<file path="src/rtl/alarm_tone_pkg.sv">
// rtl/alarm_tone_pkg.sv - shared states, default timing and priority helper for the alarm tone scheduler
package alarm_tone_pkg;

    typedef enum logic [1:0] {
        ST_IDLE = 2'd0,
        ST_ON   = 2'd1,
        ST_OFF  = 2'd2,
        ST_GAP  = 2'd3
    } state_t;

    localparam int unsigned DEF_NUM_REQ   = 4;
    localparam int unsigned DEF_TICK_DIV  = 50000;
    localparam int unsigned DEF_ON_TICKS  = 100;
    localparam int unsigned DEF_OFF_TICKS = 100;
    localparam int unsigned DEF_GAP_TICKS = 500;

    // Lowest set bit wins; an empty vector returns 0 and callers gate on |req.
    function automatic int prio_index(input logic [31:0] v);
        for (int i = 0; i < 32; i++) begin
            if (v[i]) return i;
        end
        return 0;
    endfunction

endpackage

</file>
<file path="src/rtl/alarm_tick_gen.sv">
// rtl/alarm_tick_gen.sv - TICK_DIV prescaler with synchronous clear and tick output
module alarm_tick_gen #(
    parameter int unsigned TICK_DIV = 50000
) (
    input  logic clk,
    input  logic rst_n,
    input  logic clr,
    output logic tick
);

    localparam int unsigned CW = (TICK_DIV > 1) ? $clog2(TICK_DIV) : 1;

    logic [CW-1:0] cnt;
    logic          at_wrap;

    // tick is not gated by clr so the scheduler can derive clr from tick without a loop
    assign at_wrap = (cnt == CW'(TICK_DIV - 1));
    assign tick    = at_wrap;

    // Free-running divider, restarted on every scheduler phase change
    always_ff @(posedge clk or negedge rst_n) begin
        if (!rst_n) begin
            cnt <= '0;
        end else if (clr || at_wrap) begin
            cnt <= '0;
        end else begin
            cnt <= cnt + CW'(1);
        end
    end

endmodule

</file>
<file path="src/rtl/alarm_tone_scheduler.sv">
// rtl/alarm_tone_scheduler.sv - fixed-priority alarm beep sequencer; optional ALARM_TONE_MUTE_EN adds a mute input
module alarm_tone_scheduler
    import alarm_tone_pkg::*;
#(
    parameter int unsigned NUM_REQ   = DEF_NUM_REQ,
    parameter int unsigned TICK_DIV  = DEF_TICK_DIV,
    parameter int unsigned ON_TICKS  = DEF_ON_TICKS,
    parameter int unsigned OFF_TICKS = DEF_OFF_TICKS,
    parameter int unsigned GAP_TICKS = DEF_GAP_TICKS,
    localparam int unsigned SEL_W    = (NUM_REQ > 1) ? $clog2(NUM_REQ) : 1
) (
    input  logic               clk,
    input  logic               rst_n,
`ifdef ALARM_TONE_MUTE_EN
    input  logic               mute,
`endif
    input  logic [NUM_REQ-1:0] req,
    output logic               tone_en,
    output logic [SEL_W-1:0]   tone_sel,
    output logic [NUM_REQ-1:0] grant,
    output logic               busy,
    output logic               burst_done
);

    localparam int unsigned PH_MAX0 = (ON_TICKS > OFF_TICKS) ? ON_TICKS : OFF_TICKS;
    localparam int unsigned PH_MAX  = (PH_MAX0 > GAP_TICKS) ? PH_MAX0 : GAP_TICKS;
    localparam int unsigned PH_W    = (PH_MAX > 1) ? $clog2(PH_MAX) : 1;
    localparam int unsigned BC_W    = $clog2(NUM_REQ + 1);

    if (NUM_REQ == 0 || NUM_REQ > 32) begin : g_bad_num_req
        $error("alarm_tone_scheduler: NUM_REQ must be 1..32");
    end
    if (TICK_DIV == 0 || ON_TICKS == 0 || OFF_TICKS == 0 || GAP_TICKS == 0) begin : g_bad_timing
        $error("alarm_tone_scheduler: timing parameters must be non-zero");
    end

    state_t             state, state_next;
    logic [SEL_W-1:0]   owner, owner_next, req_idx;
    logic [BC_W-1:0]    beep_cnt, beep_next, beep_reload;
    logic [PH_W-1:0]    ph_cnt, ph_next;
    logic [NUM_REQ-1:0] owner_onehot;
    logic               tick, tick_clr, done_next;
    logic               tone_en_q;

    assign req_idx     = SEL_W'(prio_index(32'(req)));
    assign beep_reload = BC_W'(NUM_REQ) - BC_W'(req_idx);
    assign tick_clr    = (state_next != state) || (state == ST_IDLE);

    alarm_tick_gen #(
        .TICK_DIV (TICK_DIV)
    ) u_tick (
        .clk   (clk),
        .rst_n (rst_n),
        .clr   (tick_clr),
        .tick  (tick)
    );

    // State register plus registered outputs decoded from the next state
    always_ff @(posedge clk or negedge rst_n) begin
        if (!rst_n) begin
            state      <= ST_IDLE;
            owner      <= '0;
            beep_cnt   <= '0;
            ph_cnt     <= '0;
            tone_en_q  <= 1'b0;
            grant      <= '0;
            busy       <= 1'b0;
            burst_done <= 1'b0;
        end else begin
            state      <= state_next;
            owner      <= owner_next;
            beep_cnt   <= beep_next;
            ph_cnt     <= ph_next;
            tone_en_q  <= (state_next == ST_ON);
            grant      <= (state_next != ST_IDLE) ? owner_onehot : '0;
            busy       <= (state_next != ST_IDLE);
            burst_done <= done_next;
        end
    end

    // Next-state: arbitration in IDLE and at OFF end, phase timing in ticks
    always_comb begin
        state_next = state;
        owner_next = owner;
        beep_next  = beep_cnt;
        ph_next    = ph_cnt;
        done_next  = 1'b0;
        if (tick && state != ST_IDLE) ph_next = ph_cnt + PH_W'(1);
        case (state)
            ST_IDLE: begin
                if (|req) begin
                    owner_next = req_idx;
                    beep_next  = beep_reload;
                    state_next = ST_ON;
                end
            end
            ST_ON: begin
                if (tick && ph_cnt == PH_W'(ON_TICKS - 1)) state_next = ST_OFF;
            end
            ST_OFF: begin
                if (tick && ph_cnt == PH_W'(OFF_TICKS - 1)) begin
                    if (|req && req_idx < owner) begin
                        owner_next = req_idx;
                        beep_next  = beep_reload;
                        state_next = ST_ON;
                    end else if (beep_cnt == BC_W'(1)) begin
                        beep_next  = '0;
                        done_next  = 1'b1;
                        state_next = ST_GAP;
                    end else begin
                        beep_next  = beep_cnt - BC_W'(1);
                        state_next = ST_ON;
                    end
                end
            end
            ST_GAP: begin
                if (tick && ph_cnt == PH_W'(GAP_TICKS - 1)) state_next = ST_IDLE;
            end
            default: state_next = ST_IDLE;
        endcase
        if (state_next != state) ph_next = '0;
    end

    // One-hot view of the owner that the grant register loads
    always_comb begin
        owner_onehot             = '0;
        owner_onehot[owner_next] = 1'b1;
    end

    assign tone_sel = owner;
`ifdef ALARM_TONE_MUTE_EN
    assign tone_en = tone_en_q && !(mute && owner != '0);
`else
    assign tone_en = tone_en_q;
`endif

endmodule

</file>
<file path="config.mk">
export PLATFORM = ihp-sg13g2
export DESIGN_NAME = alarm_tone_scheduler
export DESIGN_NICKNAME = d
export VERILOG_FILES = /design/src/rtl/alarm_tone_pkg.sv /design/src/rtl/alarm_tick_gen.sv /design/src/rtl/alarm_tone_scheduler.sv
export SDC_FILE = /design/constraint.sdc
export NUM_CORES = 1
export LEC_CHECK = 0
export BUFFER_PORTS_ARGS = -buffer_cell sg13g2_buf_2
export CAP_MARGIN = 20
export CELL_PAD_IN_SITES_DETAIL_PLACEMENT = 1
export CELL_PAD_IN_SITES_GLOBAL_PLACEMENT = 1
export CORE_ASPECT_RATIO = 1.25
export CORE_UTILIZATION = 49
export CTS_BUF_LIST = sg13g2_buf_4
export DETAILED_ROUTE_END_ITERATION = 6
export PLACE_DENSITY_LB_ADDON = 0.1
export SLEW_MARGIN = 5
export SYNTH_ARGS = -nofsm -noshare
export SYNTH_HDL_FRONTEND = slang
export SYNTH_SLANG_ARGS = --single-unit
</file>
<file path="constraint.sdc">
create_clock -name clk -period 1.8 [get_ports clk]
set_clock_uncertainty 0.2 [all_clocks]
set_input_delay 0.09 -clock clk [delete_from_list [all_inputs] [get_ports clk]]
set_output_delay 0.09 -clock clk [all_outputs]
set_load 0.02 [all_outputs]
</file>
=== Word-level counts from Yosys, hierarchy flattened ===
Cells that the tools add are included.

* Register bits after elaboration: 39
* Input port bits: 6
* Logic and storage cells: 86
* Output and inout bits: 9

* Equal/unequal tests: 11
* Add/subtract/negate cells: 4
* Order comparisons: 3
* Reduce and logical (&&, ||, !) cells: 14
* Muxes and demuxes: 45

{| class="wikitable"
|+ Operators by type and width
! kind !! count
|-
| $mux 2 || 15
|-
| $mux 1 || 18
|-
| $mux 9 || 2
|-
| $add 16x1->16 const B || 1
|-
| $eq 16x16->1 const B || 1
|-
| $mux 16 || 1
|-
| $mux 3 || 4
|-
| $add 9x1->9 const B || 1
|-
| $eq 9x7->1 const B || 1
|-
| $eq 9x9->1 const B || 1
|-
| $pmux 2 s4 || 1
|-
| $reduce_bool 2->1 || 4
|-
| $pmux 3 s2 || 1
|-
| $logic_and 1x1->1 || 5
|-
| $eq 2x1->1 const B || 2
|-
| $eq 2x2->1 const B || 2
|-
| $mux 4 || 1
|-
| $pmux 2 s2 || 1
|-
| $reduce_or 4->1 || 1
|-
| $eq 3x1->1 const B || 1
|-
| $lt 2x3->1 const B || 1
|-
| $reduce_and 3->1 || 1
|-
| $sub 3x1->3 const B || 1
|-
| $sub 3x2->3 const A || 1
|-
| other kinds (8) || 9
|}

=== Depth between registers and ports, before layout ===
Gate-level depths: netlist (run 1).

* Depth in word-level cells: 18
* Mapped depth: 8
* Mapped depth without buffers: 7

=== Hierarchy ===
From an unflattened synthesis (run 1), not the netlist that was laid out.

* Cells, all modules: 222
* Area total of the unflattened synthesis: 3717.6 µm²

{| class="wikitable"
|+ Modules (own cells, without submodules)
! module !! area an instance (µm²) !! times used !! seq. area each (µm²) !! cells each
|-
| alarm_tone_scheduler || 2231.6 || 1 || 1126.7 || 139
|-
| alarm_tick_gen || 1486.0 || 1 || 783.8 || 83
|}

=== Worst setup path before layout (run 1) ===
Ideal clock, no wire load.

* Kind: reg2reg
* Start point: reg u_tick.cnt[6]
* End point: reg ph_cnt[5]
* Setup time: 0.125 ns
* Required time: 1.475 ns
* Path slack: 0.247 ns
* Data arrival time: 1.228 ns
* Cell stages (with the launch flop): 7
* Period minus slack after synthesis: 1.553 ns
* Buffers on the path: 0
* Path through: dfrbpq_1 nor2b_2 nand4_1 nor4_2 nand4_1 xor2_1 nor2_1

* Word-level cells in the longest chain between the ends: 6
* Elaborated cells between the ends (all ways): 11
* Those cells by class: eq/ne (2); mux (5); reduce/logical (4)

{| class="wikitable"
|+ Ends and longest elaborated chain
! what !! RTL line !! text
|-
| start: declaration || alarm_tick_gen.sv:13 || <nowiki>logic [CW-1:0] cnt;</nowiki>
|-
| start signal: assignment || alarm_tick_gen.sv:27 || <nowiki>cnt <= cnt + CW'(1);</nowiki>
|-
| $eq 16x16->1 (*) || alarm_tick_gen.sv:17 || <nowiki>assign at_wrap = (cnt == CW'(TICK_DIV - 1));</nowiki>
|-
| $logic_and 1x1->1 (on tied branches) || alarm_tone_scheduler.sv:117, alarm_tone_scheduler.sv:98, alarm_tone_scheduler.sv:101 ||
|-
| $mux 2 (on tied branches) || alarm_tone_scheduler.sv:117, alarm_tone_scheduler.sv:98, alarm_tone_scheduler.sv:101 ||
|-
| $pmux 2 s4 || alarm_tone_scheduler.sv:89 || <nowiki>case (state)</nowiki>
|-
| $ne 2x2->1 || alarm_tone_scheduler.sv:121 || <nowiki>if (state_next != state) ph_next = '0;</nowiki>
|-
| $mux 9 or $reduce_bool 2->1 (tied branches) || n/a ||
|-
| end signal: assignment || alarm_tone_scheduler.sv:73 || <nowiki>ph_cnt <= ph_next;</nowiki>
|-
| end: declaration || alarm_tone_scheduler.sv:40 || <nowiki>logic [PH_W-1:0] ph_cnt, ph_next;</nowiki>
|}

Every way passes the cells marked *; elsewhere a longest branch is shown, timed or not.
A chain may end at the register's enable or synchronous reset.

=== Worst setup path after layout (run 1) ===
Ends and elaborated chain as after synthesis.

==> run summary, run 1 <==
Status = finished clean
Critical Path AT = 1550 ps
Crit start category = register
Vias in the first global route = 1695
Xor and xnor area share after synthesis = 9.19%
Initial antenna violation count = 0
Clock sinks = 39
Max-cap violations = 0
Synth unique cells = 29
Count leader, synth = dfrbpq_1
Worst VDD drop = 2330 µV
Final setup fails = 0
Final wirelength = 6510 µm
Share of the synthesized area in the top cell type = 52.6%
CTS root buf = buf_4
Nets = 270
Simple-gate share of the synthesized area = 28.5%
Largest cells by area after synthesis = dfrbpq_1 (53%), nor2_1 (7.2%), xor2_1 (6.0%)
Crit-path slowest cell = dfrbpq_1
CP Max Fanout = 8
GPL Wtd Cong = 0.438
DR WL/cell = 24.8 µm
Power Density = 379 nW/µm²
Tap Cells = 0
Syn Inst Count = 219
Starting Density = 50.4%
Slew headroom = 87.7%
Die Wd = 112 µm
Total track usage = 6.56%
Avg Cell Area, Syn = 16.6 µm²
Finished Layout Cells = 263
YS warnings = 1
Final min period = 1650 ps
CP endpoint kind = register
Placed cells = 241
Clock buffer depth = 2
Hold Fails Final Rpt = 0
# rows = 25
Num CTS Buffers = 9
Top delay family on crit path = simple AND/OR/NAND/NOR gates
DR iter-0 viols = 151
Compound-Gate Fraction of Synth Area = 7.24%
Leakage = 189 nW
Synth Net Count = 225
Final Power = 1.56 mW
Antenna-violating nets left = 0
Fin. max-slew vios = 0
Via count = 1631
ANT cells = 0
Max H-tree Level = 3
DR pass1 iterations = 4
Crit path buf inv count = 2
Top cells by count, synth = dfrbpq_1 (39), nor2_1 (36), nand2_1 (18)
TritonCTS clock tree = done
Ports = 15
Share of cells above drive strength 1 = 12.2%
Insertion delay to the later sink of the worst-skew pair = 230 ps
# fillers = 475
Worst EP required = 1700 ps
Core Area = 7210 µm²
Area leader, netlist = dfrbpq_1
Worst-path cell chain = nor2b_2, nand4_1, buf_4, nor4_2, buf_1, nand4_1, xor2_1, nor2_1
Measured slew at the worst slew-check pin = 309 ps
Via density = 6.20
Register area share after synthesis = 52.6%
Residual DRC = 0
Grt ovf = 0
Largest family of logic cells by synthesized area = simple AND/OR/NAND/NOR gates
Die height = 131 µm
Ys flop type = dfrbpq_1
Buffers on Ports = 14
#FFs+latches synth = 39
Critical setup path kind = reg -> reg
Final Core Density = 57.1%
Mapped cell area = 3630 µm²
Hold Path Class = reg -> reg
Max-fanout violation count = 0
Final period utilization = 91.5%
Hpwl dp = 4860 µm
First-pass GRT wire length = 10600 µm
F_max = 0.607 GHz
Top cell by count, worst path = nand4_1
Mux cell area share after synthesis = 0.500%
Die ar. = 14700 µm²
Crit path largest cell delay = 230 ps
Largest net degree at the start of global routing = 9
Area growth, synth to finish = 13.3%
Reg clk slew, reported paths = 50 ps
final timing paths:
check	from	endpoint	slack, ps	depth (start not counted)
max	u_tick.cnt[6]	ph_cnt[5]	150	8
min	beep_cnt[1]	beep_cnt[1]	110	2
max reg2reg	u_tick.cnt[6]	ph_cnt[5]	150	8
min reg2reg	beep_cnt[1]	beep_cnt[1]	110	2
min in group asynchronous	rst_n	u_tick.cnt[10]	240	2
max in group asynchronous	rst_n	beep_cnt[0]	660	4
sequential cells by signal, summed over array words and instances (netlist names):
register	count
tone_sel	2
busy	1
burst_done	1
tone_en	1
beep_cnt	3
state	2
u_tick.cnt	16
grant	4
ph_cnt	9
worst reg2reg max path, stage delays in order (launching register included):
cell,delay (ps)
dfrbpq_1,230
nor2b_2,140
nand4_1,110
buf_4,110
nor4_2,170
buf_1,200
nand4_1,170
xor2_1,130
nor2_1,60
placed cells by master (no fill, tap or decap), drive strengths merged, types with 3 or more instances in the layout:
master / instances
dlygate4sd3: 6
and2: 7
nand3: 8
nor3: 12
nand2b: 6
xnor2: 8
inv: 10
o21ai: 9
nor2: 37
nand2: 18
nand4: 9
a22oi: 3
buf: 40
a21oi: 12
nor4: 4
or2: 6
nor2b: 3
dfrbpq: 39
xor2: 15
cell families after synthesis:
family / after synthesis
AND/OR/NAND/NOR: 117
XOR/XNOR: 23
flip-flops: 39
buffers and inverters: 12
AO/OA/AOI/OAI: 27
multiplexers: 1
area by class of cell:
class	count	area, µm²	area share, %
Clock buffer	9	131	3.17
Multi-Input combinational cell	168	1660	40.4
Clock inverter	1	5.44	0.132
Inverter	9	49.0	1.19
Sequential cell	39	1910	46.4
Timing Repair Buffer	37	357	8.68
metrics by stage:
stage	setup TNS, ps	hold slack, ps	area (µm²)	setup WS, ps
finish	0	112	4120	153
global route	-1.07	133	4120	-1.07
CTS	0	113	4050	12.6
detailed placement	0	101	3820	19.1
global placement	0	89.7	3820	146
floorplan	0	-13.0	3630	247
power breakdown:
part	total (mW)	internal [mW]	switching, mW
Combinational	0.0360	0.0153	0.0207
Clock	0.374	0.185	0.190
Sequential	1.15	1.15	0.000688
Total	1.56	1.35	0.211
repair_timing:
action                                  4_1_cts  5_1_grt
gates resized for setup                       0        3
hold endpoints to repair                      4        0
endpoints found under the setup margin        0       13
setup buffers                                 0        6
hold buffers                                  6        0
layer usage:
| metal | wire [µm] | part of all wire, % | global-route usage [%] | vias to the layer above |
|---|---|---|---|---|
| Metal5 | 0 | 0 | 0 | - |
| Metal4 | 116 | 1.8 | 0 | 0 |
| Metal3 | 2360 | 36 | 8.55 | 22 |
| Metal1 | - | - | - | 869 |
| Metal2 | 4040 | 62 | 18.9 | 740 |
No activity file was read; power rests on OpenSTA's default activity.
==> run 2: changes to the inputs <==
--- a/config.mk
+++ b/config.mk
@@ -10,7 +10,7 @@
 export CELL_PAD_IN_SITES_DETAIL_PLACEMENT = 1
 export CELL_PAD_IN_SITES_GLOBAL_PLACEMENT = 1
 export CORE_ASPECT_RATIO = 1.25
-export CORE_UTILIZATION = 49
+export CORE_UTILIZATION = 46
 export CTS_BUF_LIST = sg13g2_buf_4
 export DETAILED_ROUTE_END_ITERATION = 6
 export PLACE_DENSITY_LB_ADDON = 0.1
==> run 2 against run 1 <==
Against the previous run: sequential share of layout area decreased by 0.078 points; highest routed layer unchanged; critical endpoint is now beep_cnt[2]; clock power increased by 1%; largest power group unchanged; register-to-register slack about the same; sequential power about the same.
==> run summary, run 2 (synthesized netlist as in run 1, its figures left out) <==
Crit-path slowest cell = o21ai_1
Fin. max-slew vios = 0 (unchanged)
Residual DRC = 0 (unchanged)
Sequential share of power = 73.6% (about the same)
Int Power = 1.35 mW (about the same)
Slew headroom = 89.0% (+1.3 points)
Insertion delay to the later sink of the worst-skew pair = 230 ps (about the same)
Num CTS Buffers = 9 (unchanged)
CTS root buf = buf_4
DR WL/cell = 24.8 µm (about the same)
Top cell by count, worst path = a21oi_1
Crit path buf inv count = 0 (-2)
Final period utilization = 91.8% (+0.28 points)
CP Max Fanout = 6 (-2)
Antenna-violating nets left = 0 (unchanged)
# fillers = 511 (+7.6%)
Logic pwr share = 2.2% (about the same)
Clk pwr share = 24.2% (+0.2 points)
Top reg by flops = u_tick.cnt
Vias in the first global route = 1677 (-1.1%)
DR pass1 iterations = 4 (unchanged)
Tap Cells = 0 (unchanged)
Switching power total = 215 µW (+1.7%)
# rows = 25 (unchanged)
Final min period = 1650 ps (+5.12 ps)
Total track usage = 6.41% (-0.15 points)
Ports = 15 (unchanged)
Clock buffer depth = 2 (unchanged)
Commonest non-fill, non-tap cell in the layout = dfrbpq_1
Core Area = 7480 µm² (+3.8%)
Worst-path cell chain = and4_1, nand4_1, or3_2, o21ai_1, a21oi_1, a21oi_1
Max-cap violations = 0 (unchanged)
Area growth, synth to finish = 13.6%
ANT cells = 0 (unchanged)
Max H-tree Level = 3 (unchanged)
Max-fanout violation count = 0 (unchanged)
Starting Density = 48.5% (-1.8 points)
Die ar. = 15400 µm² (+4.6%)
DR iter-0 viols = 111 (-26%)
Leakage = 200 nW (+5.7%)
Switching share of power = 13.7% (+0.21 points)
Crit start category = register
Final Cell Area = 4130 µm² (+0.26%)
Hold Fails Final Rpt = 0 (unchanged)
Measured slew at the worst slew-check pin = 276 ps (-32.8 ps)
CP endpoint kind = register
Die height = 134 µm (+2.4%)
Largest net degree at the start of global routing = 9 (unchanged)
Status = finished clean
Reg clk slew, reported paths = 40 ps (about the same)
Hold WS = 22.7 ps (-89.2 ps)
Via count = 1659 (+1.7%)
Buffers on Ports = 14 (unchanged)
Most frequent cells in the layout = dfrbpq_1 (38), nor2_1 (36), nand2_1 (18), buf_1 (18), buf_2 (16)
GPL Wtd Cong = 0.438 (about the same)
Grt ovf = 0 (unchanged)
First-pass GRT wire length = 10700 µm (+0.94%)
Nets = 273 (+1.1%)
Largest register FFs = 16 (unchanged)
Post-Place Cell Area = 3840 µm² (+0.57%)
Crit path largest cell delay = 250 ps (+20 ps)
Final Power = 1.56 mW (+0.15%)
Clock sinks = 39 (unchanged)
Via density = 6.24 (+0.57%)
Final wirelength = 6590 µm (+1.2%)
Worst VDD drop = 5590 µV (+140%)
Top flop regs = u_tick.cnt: 16 flops, ph_cnt: 9 flops, grant: 4 flops
Hold Path Class = in -> reg
Hpwl dp = 4990 µm (+2.7%)
Initial antenna violation count = 0 (unchanged)
TritonCTS clock tree = done
Top delay family on crit path = simple AND/OR/NAND/NOR gates
Worst EP required = 1700 ps (about the same)
Die Wd = 114 µm (+2.2%)
Critical setup path kind = reg -> reg
F_max = 0.605 GHz (-0.31%)
Share of cells above drive strength 1 = 12.0% (-0.14 points)
Final setup fails = 0 (unchanged)
Power Density = 379 nW/µm² (-0.11%)
Critical Path AT = 1550 ps (about the same)
[run 2: changes by cell type in the layout (fill, tap and decap cells not counted), sizes merged]
cell / previous run / this run
buf: 40 / 44
dlygate4sd3: 6 / 5
[run 2: repair_timing]
| action | in CTS | in global routing |
|---|---|---|
| resized for setup | 0 | 3 |
| setup buffers | 0 | 7 |
| endpoints found under the hold margin | 6 | 0 |
| endpoints found under the setup margin | 0 | 17 |
| hold buffers | 5 | 0 |
[run 2: power groups by stage]
| stage | combinational [mW] | sequential, mW | clock (mW) |
|---|---|---|---|
| after floorplan | 0.00668 | 1.16 | 0 |
| after global placement | 0.0271 | 1.16 | 0 |
| after detailed placement | 0.0285 | 1.16 | 0 |
| after CTS | 0.0348 | 1.15 | 0.393 |
| after global routing | 0.0386 | 1.15 | 0.425 |
| final | 0.0346 | 1.15 | 0.378 |
[run 2: final cells by class]
type	count	area, µm²	share of cell area (%)
clock buffer	9	131	3.16
inverter	9	49.0	1.19
multi-input combinational	168	1660	40.2
clock inverter	1	5.44	0.132
timing repair buffer	40	372	9.01
sequential	39	1910	46.3
[run 2: worst paths after layout]
path                          startpoint        endpoint  slack, ps  cells past startpoint
max                        u_tick.cnt[0]     beep_cnt[2]        150                      6
min in group asynchronous          rst_n   u_tick.cnt[7]        260                      2
max in group asynchronous          rst_n  u_tick.cnt[13]        690                      4
max reg2reg                u_tick.cnt[0]     beep_cnt[2]        150                      6
min                               req[1]     beep_cnt[1]         20                      5
min reg2reg                u_tick.cnt[0]   u_tick.cnt[0]        110                      1
[run 2: worst register-to-register path, stage delays in order, from the launching register on]
cell,delay [ps]
dfrbpq_1,220
and4_1,200
nand4_1,220
or3_2,230
o21ai_1,250
a21oi_1,130
a21oi_1,80
[run 2: stage by stage]
step                util (%)  TNS, ps  cells  setup WS, ps
floorplan                  -        0    219           247
global placement        51.3        0    244           151
detailed placement      51.3        0    244          53.2
CTS                     54.2        0    259          13.8
global route            55.2    -1.84    266         -1.84
finish                  55.2        0    266           148
[run 2: per-layer routing]
| layer | GRT usage [%] | wire [µm] |
|---|---|---|
| Metal2 | 17.9 | 4000 |
| Metal3 | 8.68 | 2430 |
| Metal4 | 0.0911 | 159 |
| Metal5 | 0 | 0 |
==> run 3: changes to the inputs <==
==> constraint.sdc (replaced) <==
create_clock -name clk -period 1.72 [get_ports clk]
set_clock_uncertainty 0.2 [all_clocks]
set_input_delay 0.086 -clock clk [delete_from_list [all_inputs] [get_ports clk]]
set_output_delay 0.086 -clock clk [all_outputs]
set_load 0.02 [all_outputs]
==> run 3 against run 2 <==
Against the previous run: sequential power increased by 4%; total power rose by 4.5%; setup slack got worse by 11 ps; register-to-register slack hardly changed; critical path depth rose by 1; critical endpoint is now grant[1].
==> run summary, run 3 (synthesized netlist as in run 1, its figures left out) <==
Final wirelength = 6500 µm (-1.4%)
Nets = 277 (+1.5%)
Final Cell Area = 4170 µm² (+1.1%)
Max H-tree Level = 3 (unchanged)
Insertion delay to the later sink of the worst-skew pair = 230 ps (about the same)
Worst-path cell chain = and4_2, nand3_1, or4_1, a21o_1, nand2_1, inv_1, nor3_1
Crit path buf inv count = 1 (+1)
Worst VDD drop = 3150 µV (-44%)
Worst EP required = 1610 ps (-90 ps)
Power Density = 391 nW/µm² (+3.4%)
Largest register FFs = 16 (unchanged)
Core Area = 7480 µm² (unchanged)
Area growth, synth to finish = 14.8%
Hold Fails Final Rpt = 0 (unchanged)
Setup_tns = 0 ps (unchanged)
Buffers on Ports = 14 (unchanged)
Die ar. = 15400 µm² (unchanged)
Clock sinks = 39 (unchanged)
Hpwl dp = 4980 µm (-0.12%)
Critical setup path kind = reg -> reg
TritonCTS clock tree = done
CTS root buf = buf_4
Ports = 15 (unchanged)
DR WL/cell = 24.1 µm (-2.8%)
Final min period = 1580 ps (-68.7 ps)
Crit start category = register
Grt ovf = 0 (unchanged)
Final Power = 1.63 mW (+4.5%)
DR iter-0 viols = 113 (+1.8%)
# rows = 25 (unchanged)
Max-fanout violation count = 0 (unchanged)
Clock buffer depth = 2 (unchanged)
# fillers = 500 (-2.2%)
Starting Density = 48.5% (unchanged)
Die Wd = 114 µm (unchanged)
Vias in the first global route = 1774 (+5.8%)
Antenna-violating nets left = 0 (unchanged)
Residual DRC = 0 (unchanged)
Fin. max-slew vios = 0 (unchanged)
Num CTS Buffers = 9 (unchanged)
Largest net degree at the start of global routing = 9 (unchanged)
Crit path largest cell delay = 300 ps (+50 ps)
Top delay family on crit path = simple AND/OR/NAND/NOR gates
Tap Cells = 0 (unchanged)
Top flop regs = u_tick.cnt: 16 flops, ph_cnt: 9 flops, grant: 4 flops
Via count = 1709 (+3.0%)
CP Max Fanout = 5 (-1)
Max-cap violations = 0 (unchanged)
First-pass GRT wire length = 10900 µm (+1.2%)
RSZ-0062 raised after global routing = no
Slew headroom = 88.7% (-0.27 points)
Total track usage = 6.35% (-0.067 points)
Die height = 134 µm (unchanged)
Reg clk slew, reported paths = 40 ps (about the same)
Post-Place Cell Area = 3880 µm² (+1.2%)
Via density = 6.33 (+1.5%)
Commonest non-fill, non-tap cell in the layout = dfrbpq_1
ANT cells = 0 (unchanged)
Crit-path slowest cell = or4_1
Status = finished clean
Critical Path AT = 1480 ps (-70 ps)
Final setup fails = 0 (unchanged)
Top reg by flops = u_tick.cnt
F_max = 0.631 GHz (+4.3%)
Hold Path Class = in -> reg
Measured slew at the worst slew-check pin = 283 ps (+6.87 ps)
Final period utilization = 92.1% (+0.28 points)
Leakage = 199 nW (-0.30%)
DR pass1 iterations = 4 (unchanged)
Most frequent cells in the layout = dfrbpq_1 (39), nor2_1 (36), buf_1 (21)
GPL Wtd Cong = 0.438 (unchanged)
Share of cells above drive strength 1 = 13.0% (+0.93 points)
Initial antenna violation count = 0 (unchanged)
CP endpoint kind = register
run 3: path summary, 6_finish.rpt:
path,slack (ps),cells past startpoint,end,from
max in group asynchronous,620,4,beep_cnt[1],rst_n
min in group asynchronous,250,2,u_tick.cnt[7],rst_n
min reg2reg,120,2,beep_cnt[2],beep_cnt[2]
max reg2reg,140,7,grant[1],u_tick.cnt[0]
max,140,7,grant[1],u_tick.cnt[0]
min,10,5,beep_cnt[1],req[1]
run 3: worst min-delay path: stages:
cell and delay [ps]:
buf_2 80, inv_1 50, a21oi_1 60, a21oi_1 60, a21oi_1 70
run 3: final cells by class:
cell class,count,area [µm²],area share (%)
multi-input combinational,168,1680,40.2
timing repair buffer,44,397,9.53
sequential,39,1910,45.8
clock buffer,9,131,3.13
inverter,9,49.0,1.17
clock inverter,1,5.44,0.130
run 3: layer usage:
| layer | global-route usage [%] | wire length (µm) | part of all wire (%) |
|---|---|---|---|
| Metal2 | 17.8 | 3890 | 60 |
| Metal3 | 8.56 | 2380 | 37 |
| Metal4 | 0 | 219 | 3.4 |
| Metal5 | 0 | 0 | 0 |
run 3: through the flow:
step	utilization, %	setup slack (ps)	instances	hold slack, ps
after floorplan	-	167	219	-17.0
after global routing	55.7	2.59	270	30.6
after CTS	54.8	4.23	265	4.48
after global placement	51.9	111	250	87.2
final	55.7	136	270	13.3
after detailed placement	51.9	61.6	250	99.7
run 3: power breakdown:
group	internal, mW	switching [mW]	total (mW)
Sequential	1.20	0.000578	1.20
Clock	0.193	0.200	0.394
Combinational	0.0147	0.0209	0.0356
run 3: what timing repair did:
item / 4_1_cts / 5_1_grt
hold buffers: 5 / 0
setup buffers: 0 / 5
endpoints found under the setup margin: 0 / 19
resized for setup: 0 / 6
endpoints found under the hold margin: 7 / 0
